## config.mk

```make
export PLATFORM = ihp-sg13g2
export DESIGN_NAME = ahb_lite_dual_master_arbiter
export DESIGN_NICKNAME = d
export VERILOG_FILES = /design/src/rtl/ahb_lite_dual_master_arbiter.sv
export SDC_FILE = /design/constraint.sdc
export NUM_CORES = 1
export LEC_CHECK = 0
export ABC_AREA = 1
export BUFFER_PORTS_ARGS = -buffer_cell sg13g2_buf_2
export CAP_MARGIN = 20
export CELL_PAD_IN_SITES_DETAIL_PLACEMENT = 2
export CELL_PAD_IN_SITES_GLOBAL_PLACEMENT = 2
export CORE_MARGIN = 22
export CORE_UTILIZATION = 21
export CTS_BUF_LIST = sg13g2_buf_8
export CTS_CLUSTER_DIAMETER = 30
export CTS_CLUSTER_SIZE = 5
export DETAILED_ROUTE_END_ITERATION = 12
export PLACE_DENSITY_LB_ADDON = 0.1
export SLEW_MARGIN = 15
export SYNTH_ARGS = -nofsm -noshare
export SYNTH_HDL_FRONTEND = slang
export SYNTH_SLANG_ARGS = --single-unit
```

## constraint.sdc

```tcl
create_clock -name hclk_i -period 0.96 [get_ports hclk_i]
set_input_delay 0.096 -clock hclk_i [delete_from_list [all_inputs] [get_ports hclk_i]]
set_output_delay 0.096 -clock hclk_i [all_outputs]
set_load 0.01 [all_outputs]
```

## src/rtl/ahb_lite_dual_master_arbiter.sv

```systemverilog
// -----------------------------------------------------------------------------
// ahb_lite_dual_master_arbiter
//
// Purpose:
//   Lets two AHB-Lite masters (M0, M1) share one AHB-Lite slave port, which is
//   typically the AHB side of an AHB-to-APB bridge. Each master's address phase
//   is captured into a per-master holding register. That master's data phase is
//   then stalled (its HREADYOUT is held low) until the downstream transfer
//   completes. Captured requests go downstream one at a time as NONSEQ single
//   transfers. Arbitration is round-robin, and the downstream address and data
//   phases are pipelined.
//
// Ports:
//   hclk_i, hreset_ni        clock, asynchronous active-low reset
//   mX_haddr_i  ..hwdata_i   master X (X = 0,1) address/control/write data
//   mX_hreadyout_o           master X HREADY (low while its request is pending)
//   mX_hresp_o               master X error response
//   mX_hrdata_o              read data (broadcast; qualified by mX_hreadyout_o)
//   s_hsel_o .. s_hwdata_o   downstream address/control/write data
//   s_hready_o               HREADY input to the downstream slave
//   s_hreadyout_i            downstream slave HREADYOUT
//   s_hresp_i, s_hrdata_i    downstream slave response and read data
// -----------------------------------------------------------------------------
module ahb_lite_dual_master_arbiter #(
  parameter int unsigned AHB_ADDR_WIDTH = 32,
  parameter int unsigned AHB_DATA_WIDTH = 64
) (
  input  logic                      hclk_i,
  input  logic                      hreset_ni,

  // Master 0
  input  logic [AHB_ADDR_WIDTH-1:0] m0_haddr_i,
  input  logic [1:0]                m0_htrans_i,
  input  logic                      m0_hwrite_i,
  input  logic [2:0]                m0_hsize_i,
  input  logic [AHB_DATA_WIDTH-1:0] m0_hwdata_i,
  output logic                      m0_hreadyout_o,
  output logic                      m0_hresp_o,
  output logic [AHB_DATA_WIDTH-1:0] m0_hrdata_o,

  // Master 1
  input  logic [AHB_ADDR_WIDTH-1:0] m1_haddr_i,
  input  logic [1:0]                m1_htrans_i,
  input  logic                      m1_hwrite_i,
  input  logic [2:0]                m1_hsize_i,
  input  logic [AHB_DATA_WIDTH-1:0] m1_hwdata_i,
  output logic                      m1_hreadyout_o,
  output logic                      m1_hresp_o,
  output logic [AHB_DATA_WIDTH-1:0] m1_hrdata_o,

  // Downstream slave
  output logic                      s_hsel_o,
  output logic [AHB_ADDR_WIDTH-1:0] s_haddr_o,
  output logic [1:0]                s_htrans_o,
  output logic                      s_hwrite_o,
  output logic [2:0]                s_hsize_o,
  output logic [AHB_DATA_WIDTH-1:0] s_hwdata_o,
  output logic                      s_hready_o,
  input  logic                      s_hreadyout_i,
  input  logic                      s_hresp_i,
  input  logic [AHB_DATA_WIDTH-1:0] s_hrdata_i
);

  localparam logic [1:0] HTRANS_IDLE   = 2'b00;
  localparam logic [1:0] HTRANS_NONSEQ = 2'b10;

  // ---------------------------------------------------------------------------
  // Per-master views of the input ports, so that the rest of the logic can be
  // written once and indexed by master number.
  // ---------------------------------------------------------------------------
  logic [AHB_ADDR_WIDTH-1:0] w_haddr  [2];
  logic [1:0]                w_htrans [2];
  logic [1:0]                w_hwrite;
  logic [2:0]                w_hsize  [2];
  logic [AHB_DATA_WIDTH-1:0] w_hwdata [2];

  assign w_haddr[0]  = m0_haddr_i;
  assign w_haddr[1]  = m1_haddr_i;
  assign w_htrans[0] = m0_htrans_i;
  assign w_htrans[1] = m1_htrans_i;
  assign w_hwrite    = {m1_hwrite_i, m0_hwrite_i};
  assign w_hsize[0]  = m0_hsize_i;
  assign w_hsize[1]  = m1_hsize_i;
  assign w_hwdata[0] = m0_hwdata_i;
  assign w_hwdata[1] = m1_hwdata_i;

  // ---------------------------------------------------------------------------
  // State
  // ---------------------------------------------------------------------------
  logic [AHB_ADDR_WIDTH-1:0] r_hold_addr [2];
  logic [1:0]                r_hold_write;
  logic [2:0]                r_hold_size [2];
  logic [1:0]                r_pend;        // request captured, not yet completed
  logic                      r_aph_valid;   // downstream address phase occupied
  logic                      r_aph_owner;
  logic                      r_dph_valid;   // downstream data phase occupied
  logic                      r_dph_owner;
  logic                      r_last_grant;  // master granted most recently

  // ---------------------------------------------------------------------------
  // Per-master request handling and candidate selection
  // ---------------------------------------------------------------------------
  logic [1:0] w_complete;   // this master's data phase finishes this cycle
  logic [1:0] w_hreadyout;
  logic [1:0] w_capture;    // address phase being accepted this cycle
  logic [1:0] w_req;
  logic [1:0] w_cand;

  // NOTE: every signal driven in always_comb gets a default at the top of the
  // block, so that no path leaves it unassigned and no latch is inferred.
  always_comb begin
    w_complete  = '0;
    w_hreadyout = '0;
    w_capture   = '0;
    w_req       = '0;
    w_cand      = '0;
    for (int i = 0; i < 2; i++) begin
      w_complete[i]  = r_dph_valid && (r_dph_owner == 1'(i)) && s_hreadyout_i;
      w_hreadyout[i] = !r_pend[i] || w_complete[i];
      // NONSEQ (10) and SEQ (11) both have bit 1 set. IDLE and BUSY never do.
      w_capture[i]   = w_htrans[i][1] && w_hreadyout[i];
      // A request captured in this cycle competes straight away. An idle
      // arbiter can therefore issue it downstream in the very next cycle.
      w_req[i]       = r_pend[i] || w_capture[i];
      w_cand[i]      = w_req[i]
                       && !(r_aph_valid && (r_aph_owner == 1'(i)))
                       && !(r_dph_valid && (r_dph_owner == 1'(i)));
    end
  end

  // Round-robin: with a single candidate, that candidate wins. When both
  // masters are candidates, the one not granted last time wins.
  logic w_grant_valid;
  logic w_grant_owner;

  assign w_grant_valid = |w_cand;
  assign w_grant_owner = (&w_cand) ? ~r_last_grant : w_cand[1];

  // ---------------------------------------------------------------------------
  // Sequential state
  // ---------------------------------------------------------------------------
  // NOTE: all state here uses non-blocking assignments, so every register
  // samples the values from before the clock edge. For example, dph picks up
  // the old aph while aph takes the new grant.
  always_ff @(posedge hclk_i or negedge hreset_ni) begin
    if (!hreset_ni) begin
      // NOTE: the holding registers are reset too. They are only two small
      // entries, and a defined reset value keeps s_haddr_o/s_hsize_o free of
      // X values while the downstream port is idle.
      for (int i = 0; i < 2; i++) begin
        r_hold_addr[i] <= '0;
        r_hold_size[i] <= '0;
      end
      r_hold_write <= '0;
      r_pend       <= '0;
      r_aph_valid  <= 1'b0;
      r_aph_owner  <= 1'b0;
      r_dph_valid  <= 1'b0;
      r_dph_owner  <= 1'b0;
      r_last_grant <= 1'b1;  // M0 wins the first contended arbitration
    end else begin
      for (int i = 0; i < 2; i++) begin
        // A capture happens only when the hold entry is free or is completing
        // from dph. The entry feeding the downstream address phase is never
        // overwritten.
        if (w_capture[i]) begin
          r_hold_addr[i]  <= w_haddr[i];
          r_hold_write[i] <= w_hwrite[i];
          r_hold_size[i]  <= w_hsize[i];
          r_pend[i]       <= 1'b1;
        end else if (w_complete[i]) begin
          r_pend[i]       <= 1'b0;
        end
      end

      // The pipeline advances only when the slave accepts the current phase.
      // Otherwise address and control stay frozen.
      if (s_hreadyout_i) begin
        r_dph_valid <= r_aph_valid;
        r_dph_owner <= r_aph_owner;
        r_aph_valid <= w_grant_valid;
        if (w_grant_valid) begin
          r_aph_owner  <= w_grant_owner;
          r_last_grant <= w_grant_owner;
        end
      end
    end
  end

  // ---------------------------------------------------------------------------
  // Downstream port
  // ---------------------------------------------------------------------------
  // SEQ from a master is always re-issued as NONSEQ. Every downstream transfer
  // is a single transfer.
  assign s_hsel_o   = r_aph_valid;
  assign s_htrans_o = r_aph_valid ? HTRANS_NONSEQ : HTRANS_IDLE;
  assign s_haddr_o  = r_hold_addr[r_aph_owner];
  assign s_hwrite_o = r_hold_write[r_aph_owner];
  assign s_hsize_o  = r_hold_size[r_aph_owner];
  // The data-phase master keeps its hwdata stable while it is stalled, so its
  // hwdata can be passed straight through.
  assign s_hwdata_o = r_dph_valid ? w_hwdata[r_dph_owner] : '0;
  assign s_hready_o = s_hreadyout_i;

  // ---------------------------------------------------------------------------
  // Upstream responses
  // ---------------------------------------------------------------------------
  assign m0_hreadyout_o = w_hreadyout[0];
  assign m1_hreadyout_o = w_hreadyout[1];
  // Both cycles of a two-cycle ERROR response pass through to the owner.
  assign m0_hresp_o     = r_dph_valid && !r_dph_owner && s_hresp_i;
  assign m1_hresp_o     = r_dph_valid &&  r_dph_owner && s_hresp_i;
  assign m0_hrdata_o    = s_hrdata_i;
  assign m1_hrdata_o    = s_hrdata_i;

endmodule

```

; Word level (Yosys, flattened, before mapping)
; Cells that the tools add are included.
[word_totals]
ff_bits = 79
out_inout_bits = 236
word_cells = 70
[op_classes]
magnitude_cmp = 3
mux = 18
bitwise_logic = 5
reduce_logical = 31
[op_table]
columns = op, n
row1 = 64-bit 2-to-1 mux, 4
row2 = 32-bit 2-to-1 mux, 3
row3 = 1-bit logical AND, 15
row4 = 3-bit 2-to-1 mux, 3
row5 = 1-bit zero test, 7
row6 = 1-bit 2-to-1 mux, 7
row7 = "2-bit greater-or-equal comparator, second input constant", 2
row8 = 1-bit logical OR, 4
row9 = 1-bit NOT with 2-bit output, 2
row10 = 2-bit AND reduction, 2
row11 = 2-bit nonzero test, 2
row12 = 1-bit NOT, 3
row13 = "1-bit by 2-bit less-than comparator with 1-bit output, second input constant", 1
row14 = 2-bit 2-to-1 mux, 1
row15 = 2-bit OR reduction, 1

; Longest topological paths before layout
; Gate-level depths: netlist of run 1.
[logic_depth]
ltp_word = 10
depth_mapped = 8
ltp_nobuf = 7

; Worst setup path after synthesis of run 1
; OpenSTA, ideal clock, no wires.
[synth_path]
kind = register -> register
start = register r_dph_valid
end = register r_hold_addr[0] (netlist bit)
t_arrival_ns = 0.829
t_required_ns = 0.839
slack_ns = 0.010
path_stages_with_launch = 8
n_path_buf = 2
path_cell_list = dfrbpq_1 -> nand2_1 -> o21ai_1 -> nand2_2 -> buf_8 -> buf_4 -> nand2_1 -> o21ai_1
[synth_between]
elab_chain_cells = 4
[synth_rtl]
columns = element, line
row1 = from (decl), 96  ; logic r_dph_valid;
row2 = from (signal assigned), 179  ; r_dph_valid <= r_aph_valid;
row3 = 1-bit logical AND (2 in a row), 118  ; w_complete[i] = r_dph_valid && (r_dph_owner == 1'(i)) && s_hreadyout_i;
row4 = 1-bit logical OR, 119  ; w_hreadyout[i] = !r_pend[i] || w_complete[i];
row5 = named net m1_hreadyout_o, 47  ; output logic m1_hreadyout_o,
row6 = 1-bit logical AND, 121  ; w_capture[i] = w_htrans[i][1] && w_hreadyout[i];
row7 = "to (signal, indexed assignment)", 167  ; r_hold_addr[i] <= w_haddr[i];
row8 = to (decl), 90  ; logic [AHB_ADDR_WIDTH-1:0] r_hold_addr [2];
; The timed path passes the listed nets, and every way through them passes these cells.
; A chain may end at the register's enable or synchronous reset.

; Worst setup path in the final report of run 1
[layout_path]
start = register r_dph_owner
end = register r_hold_addr[33] (netlist bit)
[layout_between]
elab_chain_cells = 5
[layout_rtl]
columns = element, line
row1 = from (decl), 97  ; logic r_dph_owner;
row2 = from (signal assigned), 180  ; r_dph_owner <= r_aph_owner;
row3 = 1-bit NOT, 118
row4 = 1-bit logical AND (2 in a row), 118
row5 = 1-bit logical OR, 119
row6 = 1-bit logical AND, 121
; No other way between the ends.

==> flow_summary_export.csv, run 1 <==
group,metric,value,unit
run_status,status,"finished, violations left",
run_status,violations,"fanout limit, setup timing",
logic_synthesis,synth_xor_area_share,0,%
sta,rsz0062_at_grt,"true",
detailed_routing,totalWireLength,36.77,mm
cts,cts_tree,"built",
power,p_seq_share,35.5,%
sta,worst_slack,-0.1568,ns
layout,final_nets,1281,
setup_path,r2r_slack,-0.16,ns
detailed_routing,route.metal4.wl,342,um
setup_path,max_stage_delay,0.20,ns
setup_path,crit_path_end_kind,"flip-flop",
cts,cts_buffer_depth,2,
floorplan,core.rowCount,55,
sta,fin_crit,1.117,ns
logic_synthesis,synthCells,734,
floorplan,dieArea,64600,sq um
logic_synthesis,synthMuxAreaShare,7.238,%
floorplan,die_x,254.2,um
setup_path,worstSetupStartpointType,"flip-flop",
hold_path,worst_hold_startpoint,"m1_haddr_i[22]",
sta,fin_skew,0.004770,ns
logic_synthesis,synth_warnings,1,
place,place_area,11870,sq um
detailed_routing,drc_errors,0,
setup_path,r2r_end,"r_hold_addr[33]",
sta,hold_viol,0,
sta,slew_violations,0,
power,switchingPower,6.059,mW
cts,clkLatencyLatePin,0.23,ns
floorplan,fp.dieH,254.2,um
sta,timing.fmax,895.5,MHz
detailed_routing,wl_metal3,19.52,mm
cts,cts-htree-levels,4,
cts,root_buffer,"buf_8",
logic_synthesis,synth_comb_area_leader,"buffers and inverters",
place,post-dp-hpwl,31.19,mm
sta,tightest_slew,0.2070,ns
floorplan,start_util,21.27,%
layout,design_area,14770,sq um
global_route,grt_pass1_vias,6222,
logic_synthesis,synth_top_area_share,41.73,%
hold_path,holdPathEnd,"r_hold_addr[22]",
global_route,grt.overflow.total,0,
logic_synthesis,ys_seq_area_share,41.73,%
layout,syn2layout_area_growth,59.19,%
setup_path,critical_path_required,1.07,ns
detailed_routing,wl_metal2,16.90,mm
sta,slew_headroom,91.74,%
setup_path,cp.arrival,1.23,ns
power,netSwitchingFraction,29.73,%
detailed_routing,drtAntennaViolNets,0,
sta,min_period_over_period,116.3,%
floorplan,n_tap_cell,0,
hold_path,hold_depth,3,
logic_synthesis,synth_area_leader_cell,"dfrbpq_1",
power,p_leak,1909,nW
logic_synthesis,avgSynthCellArea,12.64,sq um
global_route,grt_max_degree,17,
power,p_comb_share,53.8,%
setup_path,cp_cell_sequence,"inv_4, nand2_2, o21ai_1, buf_2, buf_8, nand2_2, buf_8, buf_8, nand2_2, nand2_2",
detailed_routing,drt_pass1_iterations,4,
floorplan,core,43610,sq um
logic_synthesis,netlist_area,9275,sq um
setup_path,critPathMaxFanout,7,
setup_path,crit_top_cell,"nand2_2",
cts,path_clk_slew,0.03,ns
detailed_routing,wl_per_cell,36.48,um
detailed_routing,drtIter0Drc,121,
power,intPower,14.32,mW
logic_synthesis,synth_compound_area_share,10.07,%
layout,diodes,0,
logic_synthesis,synth-simple-area-share,19.35,%
setup_path,timing.rr.start,"r_dph_owner",
logic_synthesis,ys_types,16,
flow_run,maxCapViolations,0,
hold_path,hp-class,"input pin to flip-flop",
global_route,antenna_found_initial,0,
detailed_routing,routed_via_density,5.264,
setup_path,slowest_stage,"dfrbpq_2",
sta,drv_fanout,1,
logic_synthesis,synth_seq_cells,79,
layout,drive_gt1_share,56.35,%
logic_synthesis,synth_area_leaders,"dfrbpq_1, nand2_1, buf_1, o21ai_1, mux2_1",
logic_synthesis,syn_nets,1006,
floorplan,ios,508,
place,place_ws,-0.08781,ns
place,place.gp.congestion,0.6423,
power,clkPwrFrac,10.7,%
global_route,track_usage,7.236,%
power,total_power,20.38,mW
place,numPortBuffers,312,
power,power_density,1380,nW/um^2
global_route,grt_pass1_wl,51.06,mm
setup_path,reg2regPathDepth,10,
place,dp_cells,967,
cts,numCtsBuffers,17,
layout,finalNonFillerCells,1008,
cts,clock-sinks,79,
sta,setup_violations,169,
power,peakVddDrop,24.20,mV
setup_path,crit_type,"flip-flop to flip-flop",
detailed_routing,vias,5306,
## worst max-delay path, delay by kind of cell (launching register included)
| kind | cells | cell delay, ns |
|---|---|---|
| simple gates | 4 | 0.24 |
| buf+inv | 5 | 0.45 |
| compound gates | 1 | 0.12 |
| flops | 1 | 0.20 |
## sequential cells by signal (all words and copies together), names as in the netlist, 2 cells and up
signal	flops
r_hold_addr	64
r_hold_write	2
r_hold_size	6
r_pend	2
## metrics by stage
step | hold WS [ns] | utilization, % | setup TNS (ns)
6_report | 0.03781 | 33.86 | -16.65
5_1_grt | 0.01553 | 33.86 | -30.57
4_1_cts | 0.01247 | 32.29 | -19.59
3_5_place_dp | 0.1921 | 27.22 | -5.914
3_3_place_gp | 0.1921 | 27.22 | -3.356
2_1_floorplan | 0.1930 | - | 0
## worst max path at each step
stage	start	to	slack (ns)	depth (start not counted)
finish	r_dph_owner	r_hold_addr[33]	-0.16	10
global route	r_dph_owner	r_hold_addr[33]	-0.25	10
CTS	r_dph_owner	s_hwdata_o[51]	-0.16	8
detailed placement	r_dph_owner	r_hold_addr[47]	-0.09	9
global placement	r_dph_valid	r_hold_addr[7]	-0.06	6
floorplan	r_dph_valid	r_hold_addr[0]	0.01	7
## cells by family (layout without fill, tap and decap cells)
group | after synthesis | in the layout
other cells | 1 | 1
flops | 79 | 79
mux | 37 | 37
compound gates | 103 | 103
simple gates | 236 | 236
buf+inv | 278 | 552
## power by group through the flow
stage	Sequential, mW	Combinational [mW]	Clock [mW]
3_5_place_dp	7.19	7.43	0
5_1_grt	7.37	11.8	2.38
4_1_cts	7.25	10.1	2.25
3_3_place_gp	7.17	7.32	0
6_report	7.24	11.0	2.18
2_1_floorplan	6.92	3.82	0
## routing by layer
| metal | GRT usage (%) | vias up | part of all wire (%) |
|---|---|---|---|
| Metal1 | - | 2759 | - |
| Metal2 | 14.49 | 2503 | 46 |
| Metal3 | 14.03 | 44 | 53 |
| Metal4 | 0.4179 | 0 | 0.93 |
| Metal5 | 0 | - | 0 |
## layout make-up
class	count	area (sq um)
Clock buffer	17	401.0
Tie cell	1	7.258
Inverter	108	600.6
Multi-Input combinational cell	376	3883
Sequential cell	79	3876
Timing Repair Buffer	426	5993
Fill cell	3079	28840
Clock inverter	1	5.443
## cells in the final DEF (no fill, tap or decap), drive strengths merged
cell | synthesis | routed
nor2b | 1 | 1
inv | 108 | 109
o21ai | 103 | 103
dfrbpq | 79 | 79
buf | 170 | 443
nor2 | 6 | 6
tielo | 1 | 1
nand2 | 189 | 189
nor3 | 2 | 2
nand3 | 38 | 38
mux2 | 37 | 37
## timing repair
action,in CTS,in global routing
pin swaps,18,19
endpoints found under the hold margin,0,0
setup buffers,17,9
resized for setup,210,89
endpoints found under the setup margin,174,181
hold buffers,0,0
## synthesized netlist by cell type
cell      number
buf_1        151
nor2b_1        1
nand2_2        2
nor2_1         6
nand2_1      187
dfrbpq_1      79
o21ai_1      103
nand3_1       38
buf_4          7
tielo          1
mux2_1        37
buf_2          5
inv_1        107
buf_8          7
inv_2          1
nor3_1         2
(Power assumes the default switching activity.)
==> inputs of run 2 (changes only) <==
--- a/config.mk
+++ b/config.mk
@@ -10,6 +10,7 @@
 export CAP_MARGIN = 20
 export CELL_PAD_IN_SITES_DETAIL_PLACEMENT = 2
 export CELL_PAD_IN_SITES_GLOBAL_PLACEMENT = 2
+export CORE_ASPECT_RATIO = 1.4
 export CORE_MARGIN = 22
 export CORE_UTILIZATION = 21
 export CTS_BUF_LIST = sg13g2_buf_8
==> run 2 against run 1 <==
Compared with the run above:
- the run still ends with fanout limit, setup timing unresolved
- count of clock-buffer cells in the layout unchanged
- first-iteration DRC count increased by 69%
- critical path depth decreased by 2
- clock skew is 0.0031 ns higher
- setup slack worse by 0.031 ns
- critical endpoint is now s_hwdata_o[34]
==> flow_summary_export.csv, run 2 (same netlist as run 1, synthesis figures left out) <==
group,metric,value,unit
setup_path,crit_path_end_kind,"output port",
detailed_routing,drtIter0Drc,205,
sta,fin_crit,1.148,ns
sta,timing.fmax,871.1,MHz
detailed_routing,drtAntennaViolNets,0,
layout,diodes,0,
floorplan,fp.dieH,292.7,um
floorplan,ios,508,
layout,regMostFlops,"r_hold_addr",
cts,cts-htree-levels,4,
global_route,grt_pass1_vias,6148,
sta,slew_violations,0,
place,numPortBuffers,312,
layout,reg.largest.list,"r_hold_addr: 64 flops, r_hold_size: 6 flops",
flow_run,maxCapViolations,0,
floorplan,n_tap_cell,0,
global_route,top_usage_layer,"Metal2",
run_status,violations,"fanout limit, setup timing",
sta,hold_viol,0,
setup_path,worstSetupStartpointType,"flip-flop",
place,dp_cells,965,
layout,fin_util,32.12,%
setup_path,critical_path_required,0.86,ns
setup_path,cp.arrival,1.05,ns
global_route,antenna_found_initial,0,
cts,root_buffer,"buf_8",
detailed_routing,wl_per_cell,37.70,um
layout,final_nets,1282,
floorplan,die_x,221.6,um
setup_path,reg2regPathDepth,8,
sta,setup_violations,172,
global_route,grt_max_degree,17,
layout,syn2layout_area_growth,50.68,%
sta,worst_slack,-0.1880,ns
detailed_routing,drc_errors,0,
power,p_leak,1928,nW
cts,hold_buffers,0,
detailed_routing,vias,5312,
power,power_density,1371,nW/um^2
place,post-dp-hpwl,33.11,mm
hold_path,hp-class,"input pin to flip-flop",
hold_path,hold_depth,3,
setup_path,max_stage_delay,0.19,ns
floorplan,start_util,21.31,%
setup_path,crit_type,"flip-flop to output port",
sta,drv_fanout,1,
detailed_routing,totalWireLength,38.04,mm
global_route,use_metal2,16.13,%
global_route,track_usage,7.482,%
cts,numCtsBuffers,17,
setup_path,slowest_stage,"dfrbpq_2",
setup_path,path_depth,8,
place,place_ws,-0.1567,ns
floorplan,core.rowCount,65,
sta,tns,-15.42,ns
cts,path_clk_slew,0.03,ns
sta,rsz0062_at_grt,"true",
detailed_routing,drt_pass1_iterations,4,
global_route,grt_pass1_wl,51.86,mm
cts,clkLatencyLatePin,0.23,ns
setup_path,cp_top_family,"buffers and inverters",
sta,slew_headroom,90.51,%
layout,finalNonFillerCells,1009,
detailed_routing,routed_via_density,5.265,
place,place.gp.congestion,0.6639,
run_status,status,"finished, violations left",
layout,final_cell_mix,"buf_2, nand2_1, inv_1, o21ai_1, nand2_2",
cts,cts_tree,"built",
sta,tightest_slew,0.2381,ns
global_route,grt.overflow.total,0,
global_route,use_metal3,13.71,%
setup_path,critPathMaxFanout,6,
cts,cts_buffer_depth,2,
global_route,metal4_usage,0.2927,%
cts,clock-sinks,79,
setup_path,cp_cell_sequence,"inv_2, nand2_2, inv_4, buf_16, buf_16, nand2_2, o21ai_1, buf_2",
setup_path,r2r_slack,-0.13,ns
floorplan,dieArea,64860,sq um
layout,drive_gt1_share,50.25,%
sta,fin_skew,0.007822,ns
layout,largest_reg_flops,64,
setup_path,cp_num_buf_inv,5,
sta,min_period_over_period,119.6,%
floorplan,core,43520,sq um
power,peakVddDrop,12.11,mV
layout,final_common_cell,"buf_2",
[run 2: area by class of cell]
type | instances | area [sq um]
fill | 3128 | 29540
clock inverter | 1 | 5.443
tie | 1 | 7.258
clock buffer | 17 | 401.0
sequential | 79 | 3876
inverter | 108 | 598.8
timing repair buffer | 427 | 5398
multi-input combinational | 376 | 3690
[run 2: routing by layer]
layer	routed length, um	vias up	part of all wire (%)
Metal5	0	-	0
Metal4	340	0	0.89
Metal3	19880	60	52
Metal2	17820	2493	47
Metal1	-	2759	-
[run 2: power breakdown]
group	internal [mW]	switching, mW	total, mW
Combinational	5.46	4.34	9.80
Clock	1.29	0.893	2.18
Sequential	6.56	0.625	7.18
[run 2: path summary, 6_finish.rpt]
path                                startpoint         endpoint
worst max-delay path               r_dph_owner   s_hwdata_o[34]
worst min-delay path            m1_haddr_i[19]  r_hold_addr[19]
worst min register to register  r_hold_size[4]   r_hold_size[4]
max in group asynchronous            hreset_ni  r_hold_addr[57]
worst max register to register     r_dph_owner  r_hold_addr[31]
min in group asynchronous            hreset_ni  r_hold_addr[10]
[run 2: timing repair]
action                                 in CTS  in global routing
resized for setup                         141                 62
endpoints found under the hold margin       0                  0
pin swaps                                  15                 17
cloned                                      0                  0
setup buffers                              22                  9
setup endpoints to repair                 175                180
[run 2: metrics by stage]
step                      total power, mW  cell area (sq um)  hold WS, ns
after global routing                20.28              13980     0.008446
final                               19.17              13980      0.03809
after floorplan                     10.74               9275       0.1930
after CTS                           18.87              13600      0.01609
after detailed placement            14.68              11860       0.1921
after global placement              14.54              11860       0.1921
[run 2: worst register-to-register path: cells and delay by family (launching register included)]
family	cells	stage delay, ns
buf+inv	4	0.37
compound gates	2	0.21
flops	1	0.19
simple gates	2	0.19
==> inputs of run 3 (changes only) <==
--- a/config.mk
+++ b/config.mk
@@ -10,7 +10,7 @@
 export CAP_MARGIN = 20
 export CELL_PAD_IN_SITES_DETAIL_PLACEMENT = 2
 export CELL_PAD_IN_SITES_GLOBAL_PLACEMENT = 2
-export CORE_ASPECT_RATIO = 1.4
+export CORE_ASPECT_RATIO = 1.25
 export CORE_MARGIN = 22
 export CORE_UTILIZATION = 21
 export CTS_BUF_LIST = sg13g2_buf_8
==> run 3 against run 2 <==
Compared with the run above:
- the run still ends with fanout limit, setup timing unresolved
- register-to-register slack got worse by 0.03 ns
- via count increased by 0.70%
- global-route usage up 0.074 points
- clock power barely moved
- critical path type unchanged
- critical endpoint is now s_hwdata_o[1]
==> flow_summary_export.csv, run 3 (same netlist as run 1, synthesis figures left out) <==
group,metric,value,unit
run_status,status,"finished, violations left",
run_status,violations,"fanout limit, setup timing",
setup_path,max_stage_delay,0.21,ns
global_route,grt_pass1_vias,6278,
power,p_comb_share,54.9,%
detailed_routing,totalWireLength,38.01,mm
cts,clkLatencyLatePin,0.23,ns
layout,syn2layout_area_growth,60.90,%
layout,regMostFlops,"r_hold_addr",
setup_path,r2r_slack,-0.16,ns
sta,setup_violations,178,
power,p_leak,1881,nW
cts,cts-htree-levels,4,
detailed_routing,drc_errors,0,
sta,tns,-19.08,ns
global_route,top_usage_layer,"Metal2",
layout,diodes,0,
flow_run,maxCapViolations,0,
cts,hold_buffers,0,
sta,slew_violations,0,
sta,hold_viol,0,
setup_path,r2r_end,"r_hold_addr[53]",
floorplan,ios,508,
global_route,grt_pass1_wl,53.04,mm
detailed_routing,drtIter0Drc,162,
sta,fin_crit,1.152,ns
floorplan,dieArea,64710,sq um
cts,numCtsBuffers,17,
power,p_seq_share,34.6,%
global_route,track_usage,7.557,%
detailed_routing,drt_pass1_iterations,4,
layout,largest_reg_flops,64,
power,switchingPower,6.271,mW
cts,root_buffer,"buf_8",
layout,multi_input_area,3859,sq um
layout,final_common_cell,"buf_2",
power,peakVddDrop,16.39,mV
detailed_routing,wl_per_cell,37.26,um
place,place_area,11780,sq um
floorplan,fp.dieH,279.0,um
layout,finalNonFillerCells,1020,
sta,tightest_slew,0.2425,ns
sta,timing.fmax,867.9,MHz
cts,clock-sinks,79,
sta,min_period_over_period,120.0,%
sta,fin_skew,0.006434,ns
cts,cts_buffer_depth,2,
hold_path,hp-class,"input pin to flip-flop",
setup_path,cp.arrival,1.06,ns
setup_path,cp_top_family,"buffers and inverters",
global_route,use_metal3,13.87,%
setup_path,critPathMaxFanout,5,
sta,drv_fanout,1,
floorplan,start_util,21.43,%
sta,worst_slack,-0.1922,ns
hold_path,worst_hold_startpoint,"m0_haddr_i[3]",
layout,n_fill_cell,3053,
power,clkPwrFrac,10.5,%
layout,drive_gt1_share,55.10,%
place,dp_cells,973,
detailed_routing,vias,5349,
setup_path,critical_path_required,0.86,ns
detailed_routing,drtAntennaViolNets,0,
floorplan,core,43280,sq um
floorplan,core.rowCount,61,
place,post-dp-hpwl,32.48,mm
hold_path,hold_depth,3,
setup_path,crit_type,"flip-flop to output port",
global_route,use_metal2,16.30,%
detailed_routing,routed_via_density,5.244,
sta,rsz0062_at_grt,"true",
setup_path,cp_cell_sequence,"nand2_2, buf_8, buf_16, buf_16, buf_1, o21ai_1, buf_2",
global_route,grt_max_degree,17,
layout,reg.largest.list,"r_hold_addr: 64 flops, r_hold_size: 6 flops",
power,netSwitchingFraction,30.05,%
setup_path,timing.rr.start,"r_dph_owner",
global_route,metal4_usage,0.2937,%
cts,cts_tree,"built",
layout,final_nets,1293,
layout,final_cell_mix,"buf_2, nand2_2, inv_1, o21ai_1, dfrbpq_1",
sta,slew_headroom,90.33,%
power,intPower,14.59,mW
setup_path,reg2regPathDepth,10,
global_route,antenna_found_initial,0,
floorplan,die_x,232.0,um
setup_path,slowest_stage,"dfrbpq_2",
setup_path,crit_top_cell,"buf_16",
floorplan,n_tap_cell,0,
place,place.gp.congestion,0.6620,
setup_path,crit_path_end_kind,"output port",
global_route,grt.overflow.total,0,
hold_path,holdPathEnd,"r_hold_addr[35]",
setup_path,cp_num_buf_inv,5,
layout,design_area,14920,sq um
place,place_ws,-0.2078,ns
power,power_density,1398,nW/um^2
cts,path_clk_slew,0.03,ns
place,numPortBuffers,312,
layout,ff_latch_area,3876,sq um
setup_path,worstSetupStartpointType,"flip-flop",
==> run 3: cell types whose count changed in the layout (fill, tap and decap cells not counted), moves of 4 or more <==
cell / delta
nand2_1: -44
nand2_2: +44
buf_16: +17
buf_2: -10
buf_1: +4
buf_4: -4
buf_8: +4
==> run 3: what timing repair did <==
item,4_1_cts,5_1_grt
resized for setup,197,116
setup buffers,28,8
pin swaps,24,31
setup endpoints to repair,179,180
==> run 3: through the flow <==
step	utilization, %	hold WS (ns)	power (mW)
after floorplan	-	0.1930	10.74
after global placement	27.23	0.1921	14.42
after detailed placement	27.23	0.1921	14.57
after CTS	32.56	0.008155	19.75
after global routing	34.48	0.005703	22.05
final	34.48	0.03625	20.87
==> run 3: worst max path at each step <==
stage | startpoint | depth (start not counted) | to | slack [ns]
2_1_floorplan | r_dph_valid | 7 | r_hold_addr[0] | 0.01
3_3_place_gp | r_dph_valid | 6 | r_hold_addr[18] | -0.15
3_5_place_dp | r_dph_valid | 6 | r_hold_addr[30] | -0.21
4_1_cts | r_dph_owner | 9 | s_hwdata_o[36] | -0.20
5_1_grt | r_dph_owner | 9 | s_hwdata_o[36] | -0.25
6_report | r_dph_owner | 7 | s_hwdata_o[1] | -0.19
==> run 3: worst register-to-register path: stages, from the launching register on <==
cell and delay (ns):
dfrbpq_2 0.20, inv_4 0.03, nand2_2 0.06, buf_1 0.08
o21ai_1 0.13, buf_2 0.14, nand2_2 0.07, buf_8 0.12
buf_16 0.09, nand2_2 0.03, nand2_2 0.04
==> run 3: power by group through the flow <==
stage	clock (mW)	combinational (mW)	sequential (mW)
global placement	0	7.28	7.14
global route	2.39	12.3	7.36
floorplan	0	3.82	6.92
finish	2.19	11.4	7.23
CTS	2.28	10.2	7.23
detailed placement	0	7.40	7.17
==> run 3: metal layers <==
| layer | wire length, um | vias up |
|---|---|---|
| Metal4 | 304 | 0 |
| Metal2 | 18370 | 2519 |
| Metal1 | - | 2782 |
| Metal5 | 0 | - |
| Metal3 | 19330 | 48 |
==> run 3: layout make-up <==
| cell class | count | area share [%] |
|---|---|---|
| Inverter | 108 | 4.231 |
| Clock inverter | 1 | 0.03647 |
| Multi-Input combinational cell | 376 | 25.86 |
| Sequential cell | 79 | 25.97 |
| Clock buffer | 17 | 2.687 |
| Timing Repair Buffer | 438 | 41.17 |
| Tie cell | 1 | 0.04863 |
